[src/rtl/mem_stage.sv]
// mem_stage: MEM stage of the 5-stage pipeline.
// Takes the EX/MEM register outputs, performs byte/halfword/word loads and
// stores on a req/ack data bus, and drives the write-back channel into MEM/WB.
//
// Ports:
//   clk, rst                  clock, synchronous active-low reset
//   mem_write_reg_*_i         write-back channel from EX/MEM (data = effective
//                             address for memory ops)
//   mem_op_i                  0 NONE, 1 LB, 2 LBU, 3 LH, 4 LHU, 5 LW,
//                             6 SB, 7 SH, 8 SW, 9..15 behave as NONE
//   mem_store_data_i          store source data
//   wb_write_reg_*_o          write-back channel into MEM/WB
//   stall_req_o               holds the pipeline while an access is in flight
//   align_err_o               misaligned access (combinational)
//   bus_err_o                 high in DONE when the access timed out
//   dbus_*                    registered data-bus request; rdata/ack inputs
`timescale 1ns/1ps

module mem_stage #(
  parameter int unsigned TIMEOUT = 255
) (
  input  logic        clk,
  input  logic        rst,
  input  logic        mem_write_reg_en_i,
  input  logic [4:0]  mem_write_reg_addr_i,
  input  logic [31:0] mem_write_reg_data_i,
  input  logic [3:0]  mem_op_i,
  input  logic [31:0] mem_store_data_i,
  output logic        wb_write_reg_en_o,
  output logic [4:0]  wb_write_reg_addr_o,
  output logic [31:0] wb_write_reg_data_o,
  output logic        stall_req_o,
  output logic        align_err_o,
  output logic        bus_err_o,
  output logic        dbus_req_o,
  output logic        dbus_we_o,
  output logic [31:0] dbus_addr_o,
  output logic [3:0]  dbus_be_o,
  output logic [31:0] dbus_wdata_o,
  input  logic [31:0] dbus_rdata_i,
  input  logic        dbus_ack_i
);

  localparam int unsigned CNT_W = 10;

  localparam logic [3:0] OP_LB  = 4'd1;
  localparam logic [3:0] OP_LBU = 4'd2;
  localparam logic [3:0] OP_LH  = 4'd3;
  localparam logic [3:0] OP_LHU = 4'd4;
  localparam logic [3:0] OP_LW  = 4'd5;
  localparam logic [3:0] OP_SB  = 4'd6;
  localparam logic [3:0] OP_SH  = 4'd7;
  localparam logic [3:0] OP_SW  = 4'd8;

  typedef enum logic [1:0] {
    ST_IDLE = 2'd0,
    ST_BUSY = 2'd1,
    ST_DONE = 2'd2
  } state_t;

  state_t           state;
  logic [CNT_W-1:0] cnt;
  logic             bus_err_q;
  logic [31:0]      load_q;

  logic        is_load;
  logic        is_store;
  logic        is_byte;
  logic        is_half;
  logic        is_word;
  logic        misaligned;
  logic        mem_ok;
  logic [1:0]  lane;
  logic [3:0]  req_be;
  logic [31:0] req_wdata;
  logic [7:0]  rd_byte;
  logic [15:0] rd_half;
  logic [31:0] load_fmt;
  logic        timeout_hit;

  // Operation decode and misalignment check
  always_comb begin
    is_load  = 1'b0;
    is_store = 1'b0;
    is_byte  = 1'b0;
    is_half  = 1'b0;
    is_word  = 1'b0;
    unique case (mem_op_i)
      OP_LB, OP_LBU: begin is_load  = 1'b1; is_byte = 1'b1; end
      OP_LH, OP_LHU: begin is_load  = 1'b1; is_half = 1'b1; end
      OP_LW:         begin is_load  = 1'b1; is_word = 1'b1; end
      OP_SB:         begin is_store = 1'b1; is_byte = 1'b1; end
      OP_SH:         begin is_store = 1'b1; is_half = 1'b1; end
      OP_SW:         begin is_store = 1'b1; is_word = 1'b1; end
      default:       ;
    endcase
    lane       = mem_write_reg_data_i[1:0];
    misaligned = (is_half && lane[0]) || (is_word && (lane != 2'd0));
    mem_ok     = (is_load || is_store) && !misaligned;
  end

  // Byte-enable and store-data lane steering (little-endian)
  always_comb begin
    req_be    = 4'b1111;
    req_wdata = mem_store_data_i;
    if (is_byte) begin
      req_be    = 4'(4'b0001 << lane);
      req_wdata = {4{mem_store_data_i[7:0]}};
    end else if (is_half) begin
      req_be    = lane[1] ? 4'b1100 : 4'b0011;
      req_wdata = {2{mem_store_data_i[15:0]}};
    end
  end

  // Load lane extraction and sign/zero extension
  always_comb begin
    rd_byte = dbus_rdata_i[{lane, 3'b000} +: 8];
    rd_half = lane[1] ? dbus_rdata_i[31:16] : dbus_rdata_i[15:0];
    unique case (mem_op_i)
      OP_LB:   load_fmt = {{24{rd_byte[7]}}, rd_byte};
      OP_LBU:  load_fmt = {24'd0, rd_byte};
      OP_LH:   load_fmt = {{16{rd_half[15]}}, rd_half};
      OP_LHU:  load_fmt = {16'd0, rd_half};
      default: load_fmt = dbus_rdata_i;
    endcase
  end

  assign timeout_hit = (cnt == CNT_W'(TIMEOUT - 1));

  // Bus FSM with registered bus outputs
  always_ff @(posedge clk) begin
    if (!rst) begin
      state        <= ST_IDLE;
      cnt          <= '0;
      bus_err_q    <= 1'b0;
      load_q       <= '0;
      dbus_req_o   <= 1'b0;
      dbus_we_o    <= 1'b0;
      dbus_addr_o  <= '0;
      dbus_be_o    <= '0;
      dbus_wdata_o <= '0;
    end else begin
      unique case (state)
        ST_IDLE: begin
          bus_err_q <= 1'b0;
          if (mem_ok) begin
            dbus_req_o   <= 1'b1;
            dbus_we_o    <= is_store;
            dbus_addr_o  <= {mem_write_reg_data_i[31:2], 2'b00};
            dbus_be_o    <= req_be;
            dbus_wdata_o <= req_wdata;
            cnt          <= '0;
            state        <= ST_BUSY;
          end
        end
        ST_BUSY: begin
          cnt <= cnt + CNT_W'(1);
          // An ack in the last allowed cycle still completes normally
          if (dbus_ack_i) begin
            dbus_req_o <= 1'b0;
            load_q     <= load_fmt;
            state      <= ST_DONE;
          end else if (timeout_hit) begin
            dbus_req_o <= 1'b0;
            bus_err_q  <= 1'b1;
            state      <= ST_DONE;
          end
        end
        ST_DONE: begin
          bus_err_q <= 1'b0;
          state     <= ST_IDLE;
        end
        default: state <= ST_IDLE;
      endcase
    end
  end

  assign bus_err_o   = bus_err_q;
  assign align_err_o = misaligned;

  // Write-back channel and stall request
  always_comb begin
    wb_write_reg_en_o   = mem_write_reg_en_i;
    wb_write_reg_addr_o = mem_write_reg_addr_i;
    wb_write_reg_data_o = mem_write_reg_data_i;
    stall_req_o         = 1'b0;
    unique case (state)
      ST_IDLE: begin
        if (misaligned) begin
          wb_write_reg_en_o = 1'b0;
        end else if (mem_ok) begin
          wb_write_reg_en_o = 1'b0;
          stall_req_o       = 1'b1;
        end
      end
      ST_BUSY: begin
        wb_write_reg_en_o = 1'b0;
        stall_req_o       = 1'b1;
      end
      ST_DONE: begin
        if (is_load) begin
          wb_write_reg_en_o   = mem_write_reg_en_i && !bus_err_q;
          wb_write_reg_data_o = load_q;
        end
      end
      default: wb_write_reg_en_o = 1'b0;
    endcase
  end

endmodule

[config.mk]
export PLATFORM = asap7
export DESIGN_NAME = mem_stage
export DESIGN_NICKNAME = d
export VERILOG_FILES = /design/src/rtl/mem_stage.sv
export SDC_FILE = /design/constraint.sdc
export NUM_CORES = 1
export LEC_CHECK = 0
export BUFFER_PORTS_ARGS = -buffer_cell BUFx2_ASAP7_75t_R
export CAP_MARGIN = 10
export CELL_PAD_IN_SITES_DETAIL_PLACEMENT = 0
export CELL_PAD_IN_SITES_GLOBAL_PLACEMENT = 1
export CORE_ASPECT_RATIO = 0.7
export CORE_MARGIN = 1.5
export CORE_UTILIZATION = 40
export CORNER = BC
export DETAILED_ROUTE_END_ITERATION = 7
export GPL_ROUTABILITY_DRIVEN = 1
export PLACE_DENSITY_LB_ADDON = 0.1
export SYNTH_ARGS = -nofsm -noshare
export SYNTH_HDL_FRONTEND = slang
export SYNTH_SLANG_ARGS = --single-unit
[constraint.sdc]
# times in ps, capacitances in fF
create_clock -name clk -period 338 [get_ports clk]
set_input_delay 0 -clock clk [delete_from_list [all_inputs] [get_ports clk]]
set_output_delay 0 -clock clk [all_outputs]
set_load 1 [all_outputs]
==> results of run 1 <==
## registers in the layout, summed over array words and instances (netlist names)
signal        count
dbus_we_o         1
dbus_addr_o      30
cnt              10
dbus_wdata_o     32
dbus_be_o         4
dbus_req_o        1
state             2
load_q           32
bus_err_o         1
## worst max-delay path by stage
stage,start,end,slack [ps],cells past startpoint
after floorplan,state[1],load_q[22],140,7
after global placement,mem_write_reg_data_i[1],dbus_addr_o[3],92,8
after detailed placement,mem_write_reg_data_i[1],dbus_addr_o[4],87,8
after CTS,state[0],wb_write_reg_data_o[15],52,6
after global routing,state[0],wb_write_reg_data_o[7],40,6
final,state[0],wb_write_reg_data_o[3],51,6
## repair_timing
item / in CTS / in global routing
endpoints found under the setup margin: 0 / 0
hold endpoints to repair: 103 / 27
hold buffers: 213 / 52
## report_power, final
group,internal [mW],switching (mW)
clock network,0.474,0.245
logic,0.226,0.173
registers,0.564,0.0203
## cells in the final DEF, fill, tap and decap left out, types with 2 or more instances in the layout
| cell type | count |
|---|---|
| NAND2x1 | 46 |
| BUFx12 | 5 |
| AO221x1 | 18 |
| INVx5 | 3 |
| OA211x2 | 98 |
| INVx1 | 103 |
| AO21x2 | 4 |
| AND5x1 | 2 |
| OR3x1 | 19 |
| OAI21x1 | 5 |
| AO22x1 | 2 |
| AND3x1 | 20 |
| OR2x2 | 42 |
| BUFx2 | 473 |
| BUFx10 | 16 |
| AO32x1 | 4 |
| INVx3 | 3 |
| AOI21x1 | 8 |
| AO21x1 | 91 |
| AND4x1 | 2 |
| NOR2x1 | 37 |
| BUFx6f | 2 |
| BUFx3 | 8 |
| DFFHQNx1 | 113 |
| TIELOx1 | 2 |
| AND2x2 | 73 |
| OA21x2 | 19 |
| INVx2 | 2 |
| BUFx24 | 2 |
| OR4x1 | 2 |
## kinds of logic after synthesis
kind of cell / after synthesis / share of synthesized area
AO/OA/AOI/OAI: 252 / 0.294
AND/OR/NAND/NOR: 248 / 0.238
other: 1 / 0.000474
flip-flops: 113 / 0.357
buffers and inverters: 170 / 0.108
XOR/XNOR: 1 / 0.00174
## through the flow
stage	std cells	power (mW)
6_report	1327	1.70
5_1_grt	1327	1.74
4_1_cts	1275	1.69
3_5_place_dp	1030	0.922
3_3_place_gp	1030	0.921
2_1_floorplan	786	0.830
## area by class of cell
| type | instances | area [µm²] | area share |
|---|---|---|---|
| Timing Repair Buffer | 482 | 35.4 | 0.270 |
| Clock inverter | 7 | 0.642 | 0.00489 |
| Tap cell | 92 | 2.68 | 0.0205 |
| Multi-Input combinational cell | 501 | 49.3 | 0.376 |
| Tie cell | 2 | 0.0875 | 0.000667 |
| Sequential cell | 113 | 33.0 | 0.251 |
| Inverter | 105 | 4.62 | 0.0352 |
| Clock buffer | 25 | 5.48 | 0.0418 |
## layer usage
layer  vias to the layer above  GRT usage  part of all wire
M1                        3526          -                 -
M5                           2     0.0349             0.053
M3                         589      0.181              0.44
M2                        4624      0.236              0.41
M4                         148     0.0330             0.095
M7                           -          0                 0
M6                           0   0.000186                 0
==> flow_metrics.tcl, run 1 <==
set metrics [dict create \
    rows 46 \
    drt-wirelength-per-cell_um 2.15 \
    crit_chain "INVx1, OR4x2, BUFx3, NOR2x1, AO21x1, BUFx2" \
    first_pass_iters 4 \
    ys_warn_count 1 \
    die_y_um 15.7 \
    clock.fmax_ghz 3.48 \
    cts_made_buffers 17 \
    max_slew_margin 0.543 \
    worstReg2RegStart "state[1]" \
    cp.arrival_ps 287 \
    grt_usage 0.0993 \
    cp_top_family "buffers and inverters" \
    pre_cts_slack_ps 86.9 \
    hold_end "wb_write_reg_addr_o[2]" \
    synth.most_common_cell "DFFHQNx1" \
    required_ps 338 \
    dieWidth_um 21.2 \
    totalWireLength_um 2850 \
    status "complete, no violations" \
    path_class "flip-flop to output port" \
    coreArea_um2 225 \
    regToRegSetupSlack_ps 98 \
    cts_sinks 113 \
    synth_top_cells_by_count "DFFHQNx1 (113), INVx1 (103), OA211x2 (98)" \
    grt_pass1_wl_um 4250 \
    layout_min_cycle_time_ps 287 \
    finalInstanceArea_um2 131 \
    min_from "mem_write_reg_addr_i[2]" \
    antennaDiodeCount 0 \
    clock_latency_ps 62 \
    setup_viol 0 \
    cts_resized 0 \
    fillers 1218 \
    rsz0062_at_grt "no" \
    hold_viol_final 0 \
    drt_iter0_drc 252 \
    wl_m4_um 271 \
    gp_congestion 0.563 \
    tns_ps 0 \
    route.m3.wl_um 1260 \
    cp_max_fo 26 \
    period_share 0.850 \
    io_buffer_count 207 \
    cts_buffer_depth 2 \
    syn_to_final_growth_pct 42.1 \
    start_kind "flip-flop" \
    synth_area_um2 92.3 \
    syn_inst 785 \
    rr_endpoint "dbus_be_o[0]" \
    min_path_cells 0 \
    maxCapViolCount 0 \
    yosys.area.top_type "DFFHQNx1" \
    ys.flop_type "DFFHQNx1" \
    synth_top_area_frac 0.357 \
    path_buf_inv 3 \
    critPathCaptureType "output port" \
    synth.area.top_cells "DFFHQNx1 (36%), OA211x2 (12%), AO21x1 (8.6%)" \
    clock-skew-final_ps 3.78 \
    synth.distinct_cells 34 \
    slew_viol_final 0 \
    async_reset_ff_frac 0 \
    cpMaxStageDelayCell "OR4x2" \
    initial_utilization 0.411 \
    clk_pin_slew_ps 11 \
    worstMarginPinSlew_ps 146 \
    p_leak_nw 85.8 \
    grt-ovfl-total 0 \
    max_stage_delay_ps 57 \
    post_dp_cell_area_um2 106 \
    hold_path.class "primary input to output port" \
    cts_tree "built" \
    grt_pass1_vias 8252 \
    cts_max_level 4 \
    ys_seq_area_frac 0.357 \
    rr_worst_depth 7 \
    nNetsFinal 1331 \
    avgSynthCellArea_um2 0.118 \
    cts_setup_buffers 0 \
    power.density_nw_per_um2 13000 \
    via_per_inst 6.70 \
    grt_max_degree 64 \
    hpwl_um 1950 \
    fin_ws_ps 50.6 \
    fin_util 0.584 \
    ios 220 \
    max-vdd-ir-drop_mv 4.50 \
    ant_nets 0 \
    drc 0 \
    synth_seq_cells 113 \
    die_area_um2 332 \
    root_buffer "BUFx4" \
    holdWs_ps 0.0207 \
    vias 8889 \
    wl_m2_um 1170 \
    drive_gt1_frac 0.614 \
]
Note: power is estimated with default switching activity, not from simulation.
==> run 2, diff against run 1 <==
--- a/config.mk
+++ b/config.mk
@@ -7,15 +7,13 @@
 export LEC_CHECK = 0
 export BUFFER_PORTS_ARGS = -buffer_cell BUFx2_ASAP7_75t_R
 export CAP_MARGIN = 10
-export CELL_PAD_IN_SITES_DETAIL_PLACEMENT = 0
-export CELL_PAD_IN_SITES_GLOBAL_PLACEMENT = 1
 export CORE_ASPECT_RATIO = 0.7
 export CORE_MARGIN = 1.5
 export CORE_UTILIZATION = 40
 export CORNER = BC
 export DETAILED_ROUTE_END_ITERATION = 7
 export GPL_ROUTABILITY_DRIVEN = 1
-export PLACE_DENSITY_LB_ADDON = 0.1
+export PLACE_DENSITY = 0.65
 export SYNTH_ARGS = -nofsm -noshare
 export SYNTH_HDL_FRONTEND = slang
 export SYNTH_SLANG_ARGS = --single-unit
==> flow_metrics.tcl, run 2 (synthesis gave the netlist of run 1 again) <==
set metrics [dict create \
    drt_iter0_drc 208 \
    vias 9153 \
    grt_pass1_wl_um 4150 \
    hold_path.class "primary input to output port" \
    total_power_mw 1.80 \
    syn_to_final_growth_pct 45.0 \
    crit_chain "INVx1, OR4x2, BUFx3, NOR2x1, AO21x1, BUFx2" \
    first_pass_iters 4 \
    drive_gt1_frac 0.621 \
    clk_pin_slew_ps 11 \
    drc 0 \
    reg_top3 "dbus_wdata_o x32, load_q x32, dbus_addr_o x30" \
    path_class "flip-flop to output port" \
    ant_nets 0 \
    cts_made_buffers 17 \
    worstMarginPinSlew_ps 159 \
    max-vdd-ir-drop_mv 4.76 \
    hpwl_um 1890 \
    post_dp_cell_area_um2 106 \
    period_share 0.863 \
    mostFrequentLayoutCells "BUFx2 (495), DFFHQNx1 (113), INVx1 (103)" \
    dieWidth_um 21.2 \
    fillers 1210 \
    finalInstanceArea_um2 134 \
    pre_cts_slack_ps 88.0 \
    root_buffer "BUFx4" \
    clock-skew-final_ps 3.85 \
    wl_m4_um 334 \
    cpMaxStageDelayCell "OR4x2" \
    antennaDiodeCount 0 \
    setup_viol 0 \
    clock_latency_ps 62 \
    cp_max_fo 22 \
    cp_top_family "buffers and inverters" \
    p_leak_nw 88.3 \
    tns_ps 0 \
    critPathCaptureType "output port" \
    rsz0062_at_grt "no" \
    layout_min_cycle_time_ps 292 \
    start_kind "flip-flop" \
    initial_utilization 0.411 \
    max_stage_delay_ps 62 \
    grt_max_degree 59 \
    cts_max_level 4 \
    cts_resized 0 \
    via_per_inst 6.78 \
    grt_usage 0.0970 \
    path_buf_inv 3 \
    totalWireLength_um 2790 \
    power.density_nw_per_um2 13400 \
    route.m3.wl_um 1140 \
    nNetsFinal 1354 \
    io_buffer_count 207 \
    layout_commonest_cell "BUFx2" \
    die_y_um 15.7 \
    cts_sinks 113 \
    gp_congestion 0.576 \
    slew_viol_final 0 \
    grt_pass1_vias 7922 \
    die_area_um2 332 \
    wl_m2_um 1160 \
    regToRegSetupSlack_ps 90 \
    hold_viol_final 0 \
    fin_ws_ps 46.4 \
    cts_tree "built" \
    grt-ovfl-total 0 \
    cts_setup_buffers 0 \
    status "complete, no violations" \
    maxCapViolCount 0 \
    coreArea_um2 225 \
    cp.arrival_ps 292 \
    required_ps 338 \
    rows 46 \
    ios 220 \
    cts_buffer_depth 2 \
    max_slew_margin 0.504 \
    drt-wirelength-per-cell_um 2.07 \
    clock.fmax_ghz 3.43 \
]
run 2: cell type report:
cell class              count  area (µm²)  share of cell area
repair buffers            505        37.2               0.278
multi-input cells         501        49.3               0.368
clock inverters             4       0.394             0.00294
tie cells                   2      0.0875            0.000654
flip-flops and latches    113        33.0               0.246
well taps                  92        2.68              0.0200
inverters                 105        4.62              0.0345
clock buffers              28        6.60              0.0494
run 2: worst register-to-register path, delay by kind of cell, from the launching register on:
family | cells | stage delay [ps]
compound gates | 3 | 89
buf+inv | 3 | 72
flops | 1 | 62
simple gates | 1 | 16
run 2: routing by layer:
metal | track usage | share of wire | vias to the layer above
M7 | 0 | 0 | -
M6 | 0.000186 | 0 | 0
M5 | 0.0354 | 0.055 | 2
M4 | 0.0339 | 0.12 | 154
M3 | 0.160 | 0.41 | 704
M2 | 0.247 | 0.42 | 4721
M1 | - | - | 3572
run 2: power breakdown:
group          internal (mW)  total, mW  switching, mW
sequential             0.564      0.584         0.0200
combinational          0.233      0.407          0.174
clock                  0.565      0.807          0.242
total                   1.36       1.80          0.436
run 2: repair_timing:
item | in CTS | in global routing
setup endpoints to repair | 0 | 0
endpoints found under the hold margin | 102 | 31
hold buffers | 213 | 75
run 2: stage by stage:
step           cells  utilization  hold slack, ps
2_1_floorplan    786            -            10.6
3_3_place_gp    1030        0.471          0.0207
3_5_place_dp    1030        0.471          0.0207
4_1_cts         1275        0.571           -15.1
5_1_grt         1350        0.596          -0.163
6_report        1350        0.596          0.0208
run 2: path summary, 6_finish.rpt:
| path | cells after the start | startpoint | end |
|---|---|---|---|
| worst max-delay path | 6 | state[0] | wb_write_reg_data_o[3] |
| worst min-delay path | 0 | mem_write_reg_addr_i[0] | wb_write_reg_addr_o[0] |
| worst max register to register | 7 | state[1] | dbus_be_o[0] |
| worst min register to register | 2 | cnt[4] | cnt[4] |
==> run 3, diff against run 2 <==
--- a/config.mk
+++ b/config.mk
@@ -13,7 +13,7 @@
 export CORNER = BC
 export DETAILED_ROUTE_END_ITERATION = 7
 export GPL_ROUTABILITY_DRIVEN = 1
-export PLACE_DENSITY = 0.65
+export PLACE_DENSITY = 0.68
 export SYNTH_ARGS = -nofsm -noshare
 export SYNTH_HDL_FRONTEND = slang
 export SYNTH_SLANG_ARGS = --single-unit
==> constraint.sdc (replaced) <==
# times in ps, capacitances in fF
create_clock -name clk -period 240 [get_ports clk]
set_input_delay 0 -clock clk [delete_from_list [all_inputs] [get_ports clk]]
set_output_delay 0 -clock clk [all_outputs]
set_load 1 [all_outputs]
==> flow_metrics.tcl, run 3 (synthesis gave the netlist of run 1 again) <==
set metrics [dict create \
    die_y_um 15.7 \
    fillers 1205 \
    clock_latency_ps 62 \
    seq_power_share 0.357 \
    syn_to_final_growth_pct 45.9 \
    max_stage_delay_ps 41 \
    nNetsFinal 1376 \
    hpwl_um 1890 \
    regArea_um2 33.0 \
    cp.arrival_ps 288 \
    p_sw_frac 0.261 \
    cpMaxStageDelayCell "DFFHQNx1" \
    cts_tree "built" \
    cp_max_fo 45 \
    reg_top3 "dbus_wdata_o x32, load_q x32, dbus_addr_o x30" \
    start_kind "flip-flop" \
    path_buf_inv 5 \
    grt_pass1_wl_um 4240 \
    worstMarginPinSlew_ps 108 \
    via_per_inst 6.83 \
    vias 9370 \
    initial_utilization 0.411 \
    rows 46 \
    tns_ps 0 \
    max-vdd-ir-drop_mv 7.26 \
    rr_worst_depth 9 \
    hold_end "wb_write_reg_addr_o[0]" \
    p_leak_nw 90.3 \
    drt-wirelength-per-cell_um 2.11 \
    max_slew_margin 0.663 \
    drt_iter0_drc 188 \
    root_buffer "BUFx4" \
    gp_congestion 0.581 \
    coreArea_um2 225 \
    regToRegSetupSlack_ps 8 \
    slew_viol_final 0 \
    min_path_cells 0 \
    crit_chain "BUFx6f, BUFx3, NAND2x1, AO21x2, BUFx6f, OR3x1, BUFx2, OA211x2, BUFx2" \
    layout_commonest_cell "BUFx2" \
    cts_sinks 113 \
    drc 0 \
    ant_nets 0 \
    clock.fmax_ghz 4.31 \
    layout_min_cycle_time_ps 232 \
    cp_top_family "buffers and inverters" \
    grt_pass1_vias 8121 \
    maxCapViolCount 0 \
    hold_path.class "primary input to output port" \
    clock-skew-final_ps 2.72 \
    grt_max_degree 61 \
    comb_power_share 0.255 \
    period_share 0.966 \
    die_area_um2 332 \
    worstReg2RegStart "state[1]" \
    power.density_nw_per_um2 17100 \
    cp.depth 9 \
    cts_buffer_depth 2 \
    clk_pin_slew_ps 10 \
    min_from "mem_write_reg_addr_i[0]" \
    grt-ovfl-total 0 \
    fin_ws_ps 8.14 \
    grt_usage 0.0990 \
    cts_made_buffers 17 \
    path_class "flip-flop to flip-flop" \
    rsz0062_at_grt "no" \
    ios 220 \
    dieWidth_um 21.2 \
    cts_max_level 4 \
    critPathCaptureType "flip-flop" \
    clkPwrFrac 0.388 \
    required_ps 296 \
    setup_viol 0 \
    io_buffer_count 207 \
    multi_input_area_um2 49.3 \
    hold_viol_final 0 \
    intPower_mw 1.70 \
    first_pass_iters 4 \
    status "complete, no violations" \
    mostFrequentLayoutCells "BUFx2 (500), DFFHQNx1 (112), INVx1 (102)" \
    pre_cts_slack_ps 31.3 \
    totalWireLength_um 2890 \
    antennaDiodeCount 0 \
    drive_gt1_frac 0.629 \
    power_switching_uw 601 \
    rr_endpoint "dbus_wdata_o[12]" \
]
## run 3: cell count changes in the layout (fill, tap and decap cells not counted), moves of 3 or more
cell / change
BUFx12: -3
BUFx2: +5
BUFx24: -3
BUFx3: +13
BUFx6f: +5
INVx3: +4
## run 3: how the worst max path moves through the flow
stage                               to         from  slack [ps]
2_1_floorplan               load_q[22]     state[1]          42
3_3_place_gp          dbus_wdata_o[21]  mem_op_i[0]          27
3_5_place_dp          dbus_wdata_o[21]  mem_op_i[0]          31
4_1_cts        wb_write_reg_data_o[17]     state[1]           5
5_1_grt         wb_write_reg_data_o[5]     state[1]           1
6_report              dbus_wdata_o[12]     state[1]           8
## run 3: power groups by stage
stage | Combinational, mW | Clock [mW] | Sequential (mW)
floorplan | 0.328 | 0 | 0.840
global placement | 0.458 | 0 | 0.843
detailed placement | 0.458 | 0 | 0.843
CTS | 0.551 | 0.902 | 0.823
global route | 0.614 | 0.929 | 0.824
finish | 0.588 | 0.896 | 0.822
## run 3: layer usage
| metal | up-vias | global-route usage | part of all wire | wire length [µm] |
|---|---|---|---|---|
| M1 | 3616 | - | - | - |
| M2 | 4856 | 0.246 | 0.40 | 1140 |
| M3 | 761 | 0.168 | 0.43 | 1230 |
| M4 | 135 | 0.0403 | 0.13 | 385 |
| M5 | 2 | 0.0314 | 0.044 | 128 |
| M6 | 0 | 0.000186 | 0 | 0 |
| M7 | - | 0 | 0 | 0 |
## run 3: layout make-up
cell class | count | area share
clock inverters | 6 | 0.00347
repair buffers | 527 | 0.294
well taps | 92 | 0.0199
multi-input cells | 501 | 0.366
clock buffers | 26 | 0.0366
flip-flops and latches | 113 | 0.245
tie cells | 2 | 0.000650
inverters | 105 | 0.0344
## run 3: repair_timing
item                                    in CTS  in global routing
pin swaps                                    1                  1
setup buffers                                3                  5
endpoints found under the setup margin      33                 23
endpoints found under the hold margin      103                 33
hold buffers                               216                 74
resized for setup                            5                  3
gates cloned                                 1                  1
## run 3: metrics by stage
stage | instances | instance area (µm²) | total power [mW] | hold slack [ps] | util
2_1_floorplan | 786 | 92.3 | 1.17 | 10.6 | -
3_3_place_gp | 1040 | 107 | 1.30 | 0.0207 | 0.475
3_5_place_dp | 1040 | 107 | 1.30 | 0.0207 | 0.475
4_1_cts | 1292 | 128 | 2.28 | -22.7 | 0.572
5_1_grt | 1372 | 135 | 2.37 | 0.0250 | 0.599
6_report | 1372 | 135 | 2.31 | 0.0207 | 0.599
## run 3: worst register-to-register path, delay by kind of cell, from the launching register on
family / cells / stage delay, ps
AND/OR/NAND/NOR: 2 / 57
flip-flops: 1 / 41
buffers and inverters: 5 / 81
AO/OA/AOI/OAI: 2 / 48
